--- src/rtl/memory_stage.sv ---
// memory_stage: fourth pipeline stage. Performs byte/halfword/word loads and
// stores over a request/response data-RAM port and presents a registered
// result to writeback. The execute stage is stalled (mem_allowin low) while an
// access is outstanding or while a result waits for writeback.
module memory_stage (
    input  logic        clk,
    input  logic        resetn,            // asynchronous, active-high
    // execute-stage handshake and payload
    input  logic        exe_valid,
    output logic        mem_allowin,
    input  logic [31:0] exe_alu_result,
    input  logic        exe_wen,
    input  logic [4:0]  exe_regsrc,
    input  logic        exe_is_load,
    input  logic        exe_is_store,
    input  logic [1:0]  exe_mem_size,
    input  logic        exe_load_unsigned,
    input  logic [31:0] exe_store_data,
    // data RAM request/response port
    output logic        data_req,
    output logic        data_wr,
    output logic [31:0] data_addr,
    output logic [3:0]  data_wstrb,
    output logic [31:0] data_wdata,
    input  logic        data_addr_ok,
    input  logic        data_data_ok,
    input  logic [31:0] data_rdata,
    // writeback handshake and payload
    output logic        mem_valid,
    input  logic        wb_allowin,
    output logic [31:0] mem_result,
    output logic        mem_wen,
    output logic [4:0]  mem_regsrc,
    output logic        mem_misalign
);

    typedef enum logic [1:0] {
        S_IDLE = 2'd0,
        S_REQ  = 2'd1,
        S_WAIT = 2'd2
    } state_t;

    state_t state, next_state;

    // Fields captured on accept, needed when the load response returns.
    logic [31:0] cap_addr;
    logic        cap_wen;
    logic [4:0]  cap_regsrc;
    logic        cap_is_load;
    logic [1:0]  cap_size;
    logic        cap_unsigned;

    logic        accept;
    logic        exe_is_mem;
    logic        exe_misalign;
    logic        start_access;
    logic [3:0]  store_wstrb;
    logic [31:0] store_wdata;
    logic [31:0] load_value;
    logic [31:0] byte_shifted;
    logic [15:0] half_sel;

    // State register: the FSM only tracks where the outstanding access is.
    always_ff @(posedge clk or posedge resetn) begin
        // NOTE: sequential state uses non-blocking assignments so every flop
        // samples pre-edge values regardless of statement order.
        if (resetn) state <= S_IDLE;
        else        state <= next_state;
    end

    // Next-state logic: addr_ok is only looked at in REQ, data_ok only in WAIT.
    always_comb begin
        // NOTE: default assignment first so no path leaves next_state
        // unassigned, which would otherwise infer a latch.
        next_state = state;
        case (state)
            S_IDLE: if (start_access) next_state = S_REQ;
            S_REQ:  if (data_addr_ok) next_state = S_WAIT;
            S_WAIT: if (data_data_ok) next_state = S_IDLE;
            default: next_state = S_IDLE;
        endcase
    end

    // Output/decode logic: handshake, alignment check, store lane steering.
    always_comb begin
        mem_allowin  = (state == S_IDLE) && (!mem_valid || wb_allowin) && !resetn;
        accept       = exe_valid && mem_allowin;
        exe_is_mem   = exe_is_load || exe_is_store;
        exe_misalign = 1'b0;
        store_wstrb  = 4'b1111;
        store_wdata  = exe_store_data;
        case (exe_mem_size)
            2'b00: begin
                store_wstrb = 4'b0001 << exe_alu_result[1:0];
                store_wdata = {4{exe_store_data[7:0]}};
            end
            2'b01: begin
                exe_misalign = exe_alu_result[0];
                store_wstrb  = exe_alu_result[1] ? 4'b1100 : 4'b0011;
                store_wdata  = {2{exe_store_data[15:0]}};
            end
            default: exe_misalign = (exe_alu_result[1:0] != 2'b00);
        endcase
        exe_misalign = exe_misalign && exe_is_mem;
        start_access = accept && exe_is_mem && !exe_misalign;
    end

    // Load lane extraction from the returned word, using captured address/size.
    always_comb begin
        byte_shifted = data_rdata >> {cap_addr[1:0], 3'b000};
        half_sel     = cap_addr[1] ? data_rdata[31:16] : data_rdata[15:0];
        case (cap_size)
            2'b00:   load_value = {{24{byte_shifted[7] & ~cap_unsigned}}, byte_shifted[7:0]};
            2'b01:   load_value = {{16{half_sel[15] & ~cap_unsigned}}, half_sel};
            default: load_value = data_rdata;
        endcase
    end

    // Capture registers for the in-flight instruction.
    always_ff @(posedge clk or posedge resetn) begin
        if (resetn) begin
            cap_addr     <= '0;
            cap_wen      <= 1'b0;
            cap_regsrc   <= '0;
            cap_is_load  <= 1'b0;
            cap_size     <= '0;
            cap_unsigned <= 1'b0;
        end else if (accept) begin
            cap_addr     <= exe_alu_result;
            cap_wen      <= exe_wen;
            cap_regsrc   <= exe_regsrc;
            cap_is_load  <= exe_is_load;
            cap_size     <= exe_mem_size;
            cap_unsigned <= exe_load_unsigned;
        end
    end

    // Data RAM request registers: launched on accept, held until addr_ok.
    always_ff @(posedge clk or posedge resetn) begin
        if (resetn) begin
            data_req   <= 1'b0;
            data_wr    <= 1'b0;
            data_addr  <= '0;
            data_wstrb <= '0;
            data_wdata <= '0;
        end else if (start_access) begin
            data_req   <= 1'b1;
            data_wr    <= exe_is_store;
            data_addr  <= {exe_alu_result[31:2], 2'b00};
            data_wstrb <= exe_is_store ? store_wstrb : 4'b0000;
            data_wdata <= store_wdata;
        end else if (state == S_REQ && data_addr_ok) begin
            data_req   <= 1'b0;
        end
    end

    // Writeback-facing result registers and the misalignment pulse.
    always_ff @(posedge clk or posedge resetn) begin
        if (resetn) begin
            mem_valid    <= 1'b0;
            mem_result   <= '0;
            mem_wen      <= 1'b0;
            mem_regsrc   <= '0;
            mem_misalign <= 1'b0;
        end else begin
            mem_misalign <= 1'b0;
            if (accept && !start_access) begin
                // Non-memory or dropped misaligned access completes at once.
                mem_valid    <= 1'b1;
                mem_result   <= exe_alu_result;
                mem_wen      <= exe_wen && !exe_misalign;
                mem_regsrc   <= exe_regsrc;
                mem_misalign <= exe_misalign;
            end else if (state == S_WAIT && data_data_ok) begin
                mem_valid  <= 1'b1;
                mem_result <= cap_is_load ? load_value : cap_addr;
                mem_wen    <= cap_is_load && cap_wen;
                mem_regsrc <= cap_regsrc;
            end else if (wb_allowin) begin
                mem_valid  <= 1'b0;
            end
        end
    end

endmodule
--- config.mk ---
export PLATFORM = ihp-sg13g2
export DESIGN_NAME = memory_stage
export DESIGN_NICKNAME = d
export VERILOG_FILES = /design/src/rtl/memory_stage.sv
export SDC_FILE = /design/constraint.sdc
export NUM_CORES = 1
export LEC_CHECK = 0
export ABC_AREA = 1
export ABC_CLOCK_PERIOD_IN_PS = 3500
export BUFFER_PORTS_ARGS = -buffer_cell sg13g2_buf_2
export CAP_MARGIN = 25
export CORE_MARGIN = 25
export CORE_UTILIZATION = 40
export DETAILED_ROUTE_END_ITERATION = 6
export GPL_TIMING_DRIVEN = 0
export PLACE_DENSITY = 0.67
export SKIP_LAST_GASP = 1
export SYNTH_ARGS = -nofsm -noshare
export SYNTH_HDL_FRONTEND = slang
export SYNTH_SLANG_ARGS = --single-unit
--- constraint.sdc ---
create_clock -name clk -period 3.5 [get_ports clk]
set_clock_uncertainty 0.2 [all_clocks]
set_input_delay 0.175 -clock clk [delete_from_list [all_inputs] [get_ports clk]]
set_output_delay 0.175 -clock clk [all_outputs]
set_load 0.02 [all_outputs]
==> results.py, run 1 <==
metrics = {
    "status": {
        "status": "complete, but fails checks",
        "violations": "fanout limit",
    },
    "timing": {
        "hold_viol_final": 0,
        "relSlewSlack": 0.810,
        "fin_crit_ns": 2.35,
        "slew_viol_final": 0,
        "setup_viol": 0,
        "max_freq_mhz": 425,
        "fin_crit_sh": 0.672,
        "rsz0062_at_grt": "no",
        "worstMarginPinSlew_ns": 0.476,
        "drv_fanout": 1,
    },
    "clock_network": {
        "clk_latency_ns": 0.38,
        "htreeDepth": 5,
        "cts_setup_buffers": 0,
        "ctsResizeCount": 0,
        "cts_buffer_depth": 3,
        "clk_pin_slew_ns": 0.03,
        "cts-buffers-inserted": 49,
        "cts_tree": "built",
        "cts-root-buf": "buf_8",
        "cts_sinks": 152,
    },
    "cells_and_area": {
        "drive_above_1_share": 0.222,
        "layout_common_cells": "buf_2 (235), nand2_1 (179), dfrbpq_1 (152)",
        "mostFrequentLayoutCell": "buf_2",
        "area_delta_synth_final_pct": 42.3,
        "fin_util": 0.586,
        "diodes": 0,
        "nNetsFinal": 1479,
        "fillers": 1837,
    },
    "setup_path": {
        "crit_slowest_cell": "dlygate4sd3_1",
        "required_ns": 3.56,
        "setup.worst_path.end_class": "register",
        "path_class": "primary input to register",
        "crit_top_cell": "buf_4",
        "startpoint_type": "primary input",
        "r2r_start": "state[0]$_DFFE_PP0P_",
        "path_cells": "dlygate4sd3_1, buf_4, nor2_2, nand2b_1, nand2b_2, buf_4, a21oi_1, buf_4, buf_1, buf_4, buf_1, nand2_1, nand3_1, dlygate4sd3_1",
        "crit_arrival_ns": 2.41,
        "setup.worst_path.start": "exe_mem_size[1]",
        "cpPeakStageDelay_ns": 0.38,
        "crit_path_max_fanout": 8,
    },
    "die": {
        "core_um2": 33600,
        "die-area_um2": 55700,
        "core.rowCount": 48,
        "tap_cells": 0,
        "dieWidth_um": 236,
        "ios": 224,
        "die-height_um": 236,
        "start_util": 0.411,
    },
    "detailed_routing": {
        "dr_total_vias": 7870,
        "dr.first_iter.drc_count": 430,
        "postRouteAntennaNets": 0,
        "dr.pass1.iters": 4,
        "avgViaCountPerCell": 5.74,
        "drc": 0,
        "wl_per_cell_um": 31.5,
        "drt-total-wl_um": 43300,
    },
    "power_and_ir_drop": {
        "power_frac_comb": 0.248,
        "ir_drop_uv": 5650,
        "p_per_area_nw_per_um2": 365,
        "clkPwrFrac": 0.276,
        "p_sw_mw": 1.88,
        "power_frac_seq": 0.475,
        "p_int_mw": 5.31,
        "power_leakage_nw": 1020,
        "switching_share": 0.261,
        "finalPower_mw": 7.18,
    },
    "place": {
        "hpwl_um": 33500,
        "io_buffers": 220,
        "gp_congestion": 0.578,
    },
    "global_routing": {
        "grt_pass1_vias": 8171,
        "track_usage": 0.102,
        "grt_first_pass_wirelength_um": 62500,
        "overflow": 0,
        "grt_max_degree": 17,
        "antenna_found_initial": 0,
    },
    "yosys": {
        "synth_seq_cells": 152,
        "yosysUniqueCellTypes": 23,
        "synthesis.area_um2": 13800,
        "syn_inst": 908,
        "ys_warn_count": 1,
        "synth.avg_cell_area_um2": 15.2,
        "ys_seq_area_frac": 0.538,
    },
    "min_path": {
        "hold_start": "data_rdata[2]",
        "min_path_type": "primary input to register",
    },
    "run": {
        "drv_cap": 0,
    },
}
## what timing repair did
| item | in CTS | in global routing |
|---|---|---|
| hold buffers | 105 | 0 |
| endpoints found under the setup margin | 0 | 0 |
| hold endpoints to repair | 151 | 0 |
## worst paths after layout
path | to | slack [ns] | depth (start not counted)
setup / recovery | mem_result[6]$_DFFE_PP0P_ | 1.15 | 14
max in group asynchronous | mem_result[1]$_DFFE_PP0P_ | 2.22 | 7
hold reg to reg | data_addr[13]$_DFFE_PP0P_ | 0.09 | 2
min in group asynchronous | cap_addr[6]$_DFFE_PP0P_ | 0.14 | 4
setup reg to reg | data_wdata[2]$_DFFE_PP0P_ | 1.17 | 10
hold / removal | mem_result[2]$_DFFE_PP0P_ | 0.02 | 6
## kinds of logic (layout without fill, tap and decap cells)
logic type	after synthesis	count (layout)	share of synthesized area
flops	152	152	0.538
mux	26	26	0.0341
compound gates	219	219	0.145
buf+inv	134	597	0.0725
other cells	1	2	0.000525
simple gates	376	376	0.210
## synth_stat cells (all sizes together)
cell type  count  area [um2]
a22oi          3        32.5
inv           76         414
nand3         35         318
a21oi        115        1040
nand2b        29         269
nor2         116         853
dfrbpq       152        7450
tielo          1        7.26
a21o           2        25.4
mux2          26         472
nor3           5        52.6
nor2b          8        72.6
buf           58         590
nand2        182        1330
and2           1        9.07
o21ai         99         898
## registers in the layout, summed over array words and instances, names as in the netlist, 2 cells and up
signal      count
data_wstrb      4
data_addr      30
mem_result     32
cap_size        2
data_wdata     32
state           2
mem_regsrc      5
cap_addr       32
cap_regsrc      5
## worst max-delay path, delay by kind of cell
kind	cells	cell delay, ns
buffers and inverters	8	1.68
and+or+nand+nor	5	0.48
AOI/OAI and AO/OA	1	0.09
## metrics by stage
stage / setup TNS (ns) / instances / cell area, um2 / setup WS (ns) / hold WS [ns]
detailed placement: 0 / 1210 / 16400 / 1.16 / 0.0806
global placement: -118.70 / 1129 / 15800 / -0.832 / 0.0784
global route: 0 / 1372 / 19700 / 1.02 / 0.0128
finish: 0 / 1372 / 19700 / 1.15 / 0.0221
CTS: 0 / 1372 / 19700 / 1.15 / 0.000414
floorplan: 0 / 909 / 13800 / 0.328 / 0.0680
## area by class of cell
type / count / area, um2 / area share
buffer: 58 / 590 / 0.0300
clock buffer: 49 / 1500 / 0.0764
inverter: 76 / 414 / 0.0210
tie: 2 / 14.5 / 0.000737
clock inverter: 8 / 43.5 / 0.00221
timing repair buffer: 406 / 4300 / 0.218
sequential: 152 / 7450 / 0.378
multi-input combinational: 621 / 5380 / 0.273
## metal layers
| metal | track usage | wire length, um | up-vias |
|---|---|---|---|
| Metal1 | - | - | 3988 |
| Metal2 | 0.249 | 22000 | 3669 |
| Metal4 | 0.00174 | 1650 | 0 |
| Metal5 | 0 | 0 | - |
| Metal3 | 0.167 | 19600 | 213 |
## power groups by stage
stage | Clock [mW] | Combinational, mW | Sequential (mW)
floorplan | 0 | 0.655 | 3.69
global placement | 0 | 1.63 | 3.44
detailed placement | 0 | 1.70 | 3.42
CTS | 1.99 | 1.80 | 3.41
global route | 2.09 | 1.95 | 3.46
finish | 1.98 | 1.78 | 3.41
(Power assumes the default switching activity.)
==> run 2: changes to the inputs <==
--- a/config.mk
+++ b/config.mk
@@ -6,7 +6,7 @@
 export NUM_CORES = 1
 export LEC_CHECK = 0
 export ABC_AREA = 1
-export ABC_CLOCK_PERIOD_IN_PS = 3500
+export ABC_CLOCK_PERIOD_IN_PS = 2460
 export BUFFER_PORTS_ARGS = -buffer_cell sg13g2_buf_2
 export CAP_MARGIN = 25
 export CORE_MARGIN = 25
==> constraint.sdc (replaced) <==
create_clock -name clk -period 2.46 [get_ports clk]
set_clock_uncertainty 0.2 [all_clocks]
set_input_delay 0.123 -clock clk [delete_from_list [all_inputs] [get_ports clk]]
set_output_delay 0.123 -clock clk [all_outputs]
set_load 0.02 [all_outputs]
==> run 2 against run 1 <==
Effect of this change:
- the flow still finishes with violations (fanout limit)
- cell count is 0.58% higher
- critical path type unchanged
- design area up 0.78%
- utilization is 0.46 points higher
- sequential power increased by 43%
- largest power group unchanged
- combinational power rose by 44%
- worst setup slack got worse by 1.0 ns
- critical endpoint is now mem_result[3]$_DFFE_PP0P_
==> results.py, run 2 (same netlist as run 1, synthesis figures left out) <==
metrics = {
    "cells_and_area": {
        "nNetsFinal": 1487,
        "diodes": 0,
        "drive_above_1_share": 0.222,
        "final_area_um2": 19800,
        "top_regs": "cap_addr: 32 flops, data_wdata: 32 flops, mem_result: 32 flops",
        "layout_common_cells": "buf_2 (237), nand2_1 (179), dfrbpq_1 (152)",
        "mostFrequentLayoutCell": "buf_2",
        "area_delta_synth_final_pct": 43.4,
    },
    "clock_network": {
        "cts-root-buf": "buf_8",
        "cts_sinks": 152,
        "clk_latency_ns": 0.37,
        "cts_setup_buffers": 0,
        "cts-buffers-inserted": 49,
        "cts_tree": "built",
        "clk_pin_slew_ns": 0.03,
        "cts_buffer_depth": 3,
        "htreeDepth": 5,
    },
    "timing": {
        "setup_viol": 0,
        "drv_fanout": 1,
        "worstMarginPinSlew_ns": 0.409,
        "fin_crit_ns": 2.31,
        "fin_setup_tns_ns": 0,
        "slew_viol_final": 0,
        "rsz0062_at_grt": "no",
        "relSlewSlack": 0.837,
        "max_freq_mhz": 433,
        "fin_crit_sh": 0.938,
        "hold_viol_final": 0,
    },
    "setup_path": {
        "setup.worst_path.end_class": "register",
        "crit_path_max_fanout": 8,
        "startpoint_type": "primary input",
        "path_class": "primary input to register",
        "reg2reg_depth": 10,
        "required_ns": 2.52,
        "crit_arrival_ns": 2.37,
    },
    "die": {
        "dieWidth_um": 236,
        "die-height_um": 236,
        "core_um2": 33600,
        "start_util": 0.411,
        "tap_cells": 0,
        "ios": 224,
        "die-area_um2": 55700,
        "core.rowCount": 48,
    },
    "global_routing": {
        "grt_pass1_vias": 8255,
        "grt_max_degree": 17,
        "overflow": 0,
        "antenna_found_initial": 0,
        "grt_first_pass_wirelength_um": 64600,
        "track_usage": 0.106,
    },
    "status": {
        "status": "complete, but fails checks",
        "violations": "fanout limit",
    },
    "place": {
        "placed_area_um2": 16400,
        "gp_congestion": 0.575,
        "hpwl_um": 33700,
        "io_buffers": 220,
    },
    "min_path": {
        "hold-path-cell-count": 7,
        "min_path_type": "primary input to register",
    },
    "detailed_routing": {
        "dr.pass1.iters": 5,
        "wl_per_cell_um": 32.4,
        "wirelength_metal2_um": 22400,
        "avgViaCountPerCell": 5.79,
        "dr_total_vias": 7994,
        "wl_metal3_um": 20000,
        "dr.first_iter.drc_count": 526,
        "wl_metal4_um": 2130,
        "drc": 0,
        "drt-total-wl_um": 44700,
        "postRouteAntennaNets": 0,
    },
    "power_and_ir_drop": {
        "p_per_area_nw_per_um2": 517,
        "ir_drop_uv": 12800,
        "power_leakage_nw": 1020,
    },
    "run": {
        "drv_cap": 0,
    },
}
-- run 2: critical path: stages --
cell and delay (ns):
dlygate4sd3_1 0.38, buf_4 0.10, nor2_2 0.16, nand2b_1 0.14, nand2b_2 0.05, buf_4 0.10
a21oi_1 0.09, buf_4 0.12, buf_1 0.24, buf_4 0.18, buf_1 0.18, nand2_1 0.09
nand3_1 0.05, dlygate4sd3_1 0.36
-- run 2: stage by stage --
step                utilization  worst slack, ns  power (mW)  hold slack, ns  instances
finish                    0.590            0.152        10.3          0.0173       1380
global route              0.590           0.0423        10.7          0.0379       1380
CTS                       0.590            0.119        10.3        0.000246       1380
detailed placement        0.488            0.138        7.28          0.0819       1208
global placement          0.471          -0.0596        7.18          0.0780       1129
floorplan                     -            0.608        6.17          0.0224        909
-- run 2: final timing paths --
kind	from	to	slack, ns
min in group asynchronous	resetn	cap_regsrc[1]$_DFFE_PP0P_	0.15
hold / removal	data_rdata[14]	mem_result[14]$_DFFE_PP0P_	0.02
hold reg to reg	data_addr[13]$_DFFE_PP0P_	data_addr[13]$_DFFE_PP0P_	0.09
max in group asynchronous	resetn	data_addr[31]$_DFFE_PP0P_	1.01
setup / recovery	exe_mem_size[1]	mem_result[3]$_DFFE_PP0P_	0.15
setup reg to reg	state[0]$_DFFE_PP0P_	data_wdata[8]$_DFFE_PP0P_	0.28
-- run 2: layout make-up --
class	count	area [um2]
Fill cell	1776	13800
Sequential cell	152	7450
Multi-Input combinational cell	621	5380
Timing Repair Buffer	414	4450
Clock buffer	49	1500
Buffer	58	590
Inverter	76	415
Clock inverter	8	43.5
Tie cell	2	14.5
-- run 2: where the power goes --
group / total, mW / internal, mW / switching (mW)
clock: 2.83 / 1.94 / 0.891
sequential: 4.86 / 4.56 / 0.307
combinational: 2.57 / 1.06 / 1.50
-- run 2: what timing repair did --
| action | in CTS | in global routing |
|---|---|---|
| hold buffers | 115 | 0 |
| hold endpoints to repair | 151 | 0 |
| gates resized for setup | 0 | 2 |
| setup endpoints to repair | 0 | 7 |
-- run 2: routing by layer --
layer   vias up  share of wire  track usage
Metal3      277           0.45        0.168
Metal5        -        0.00078            0
Metal1     3996              -            -
Metal4        6          0.048      0.00521
Metal2     3715           0.50        0.260
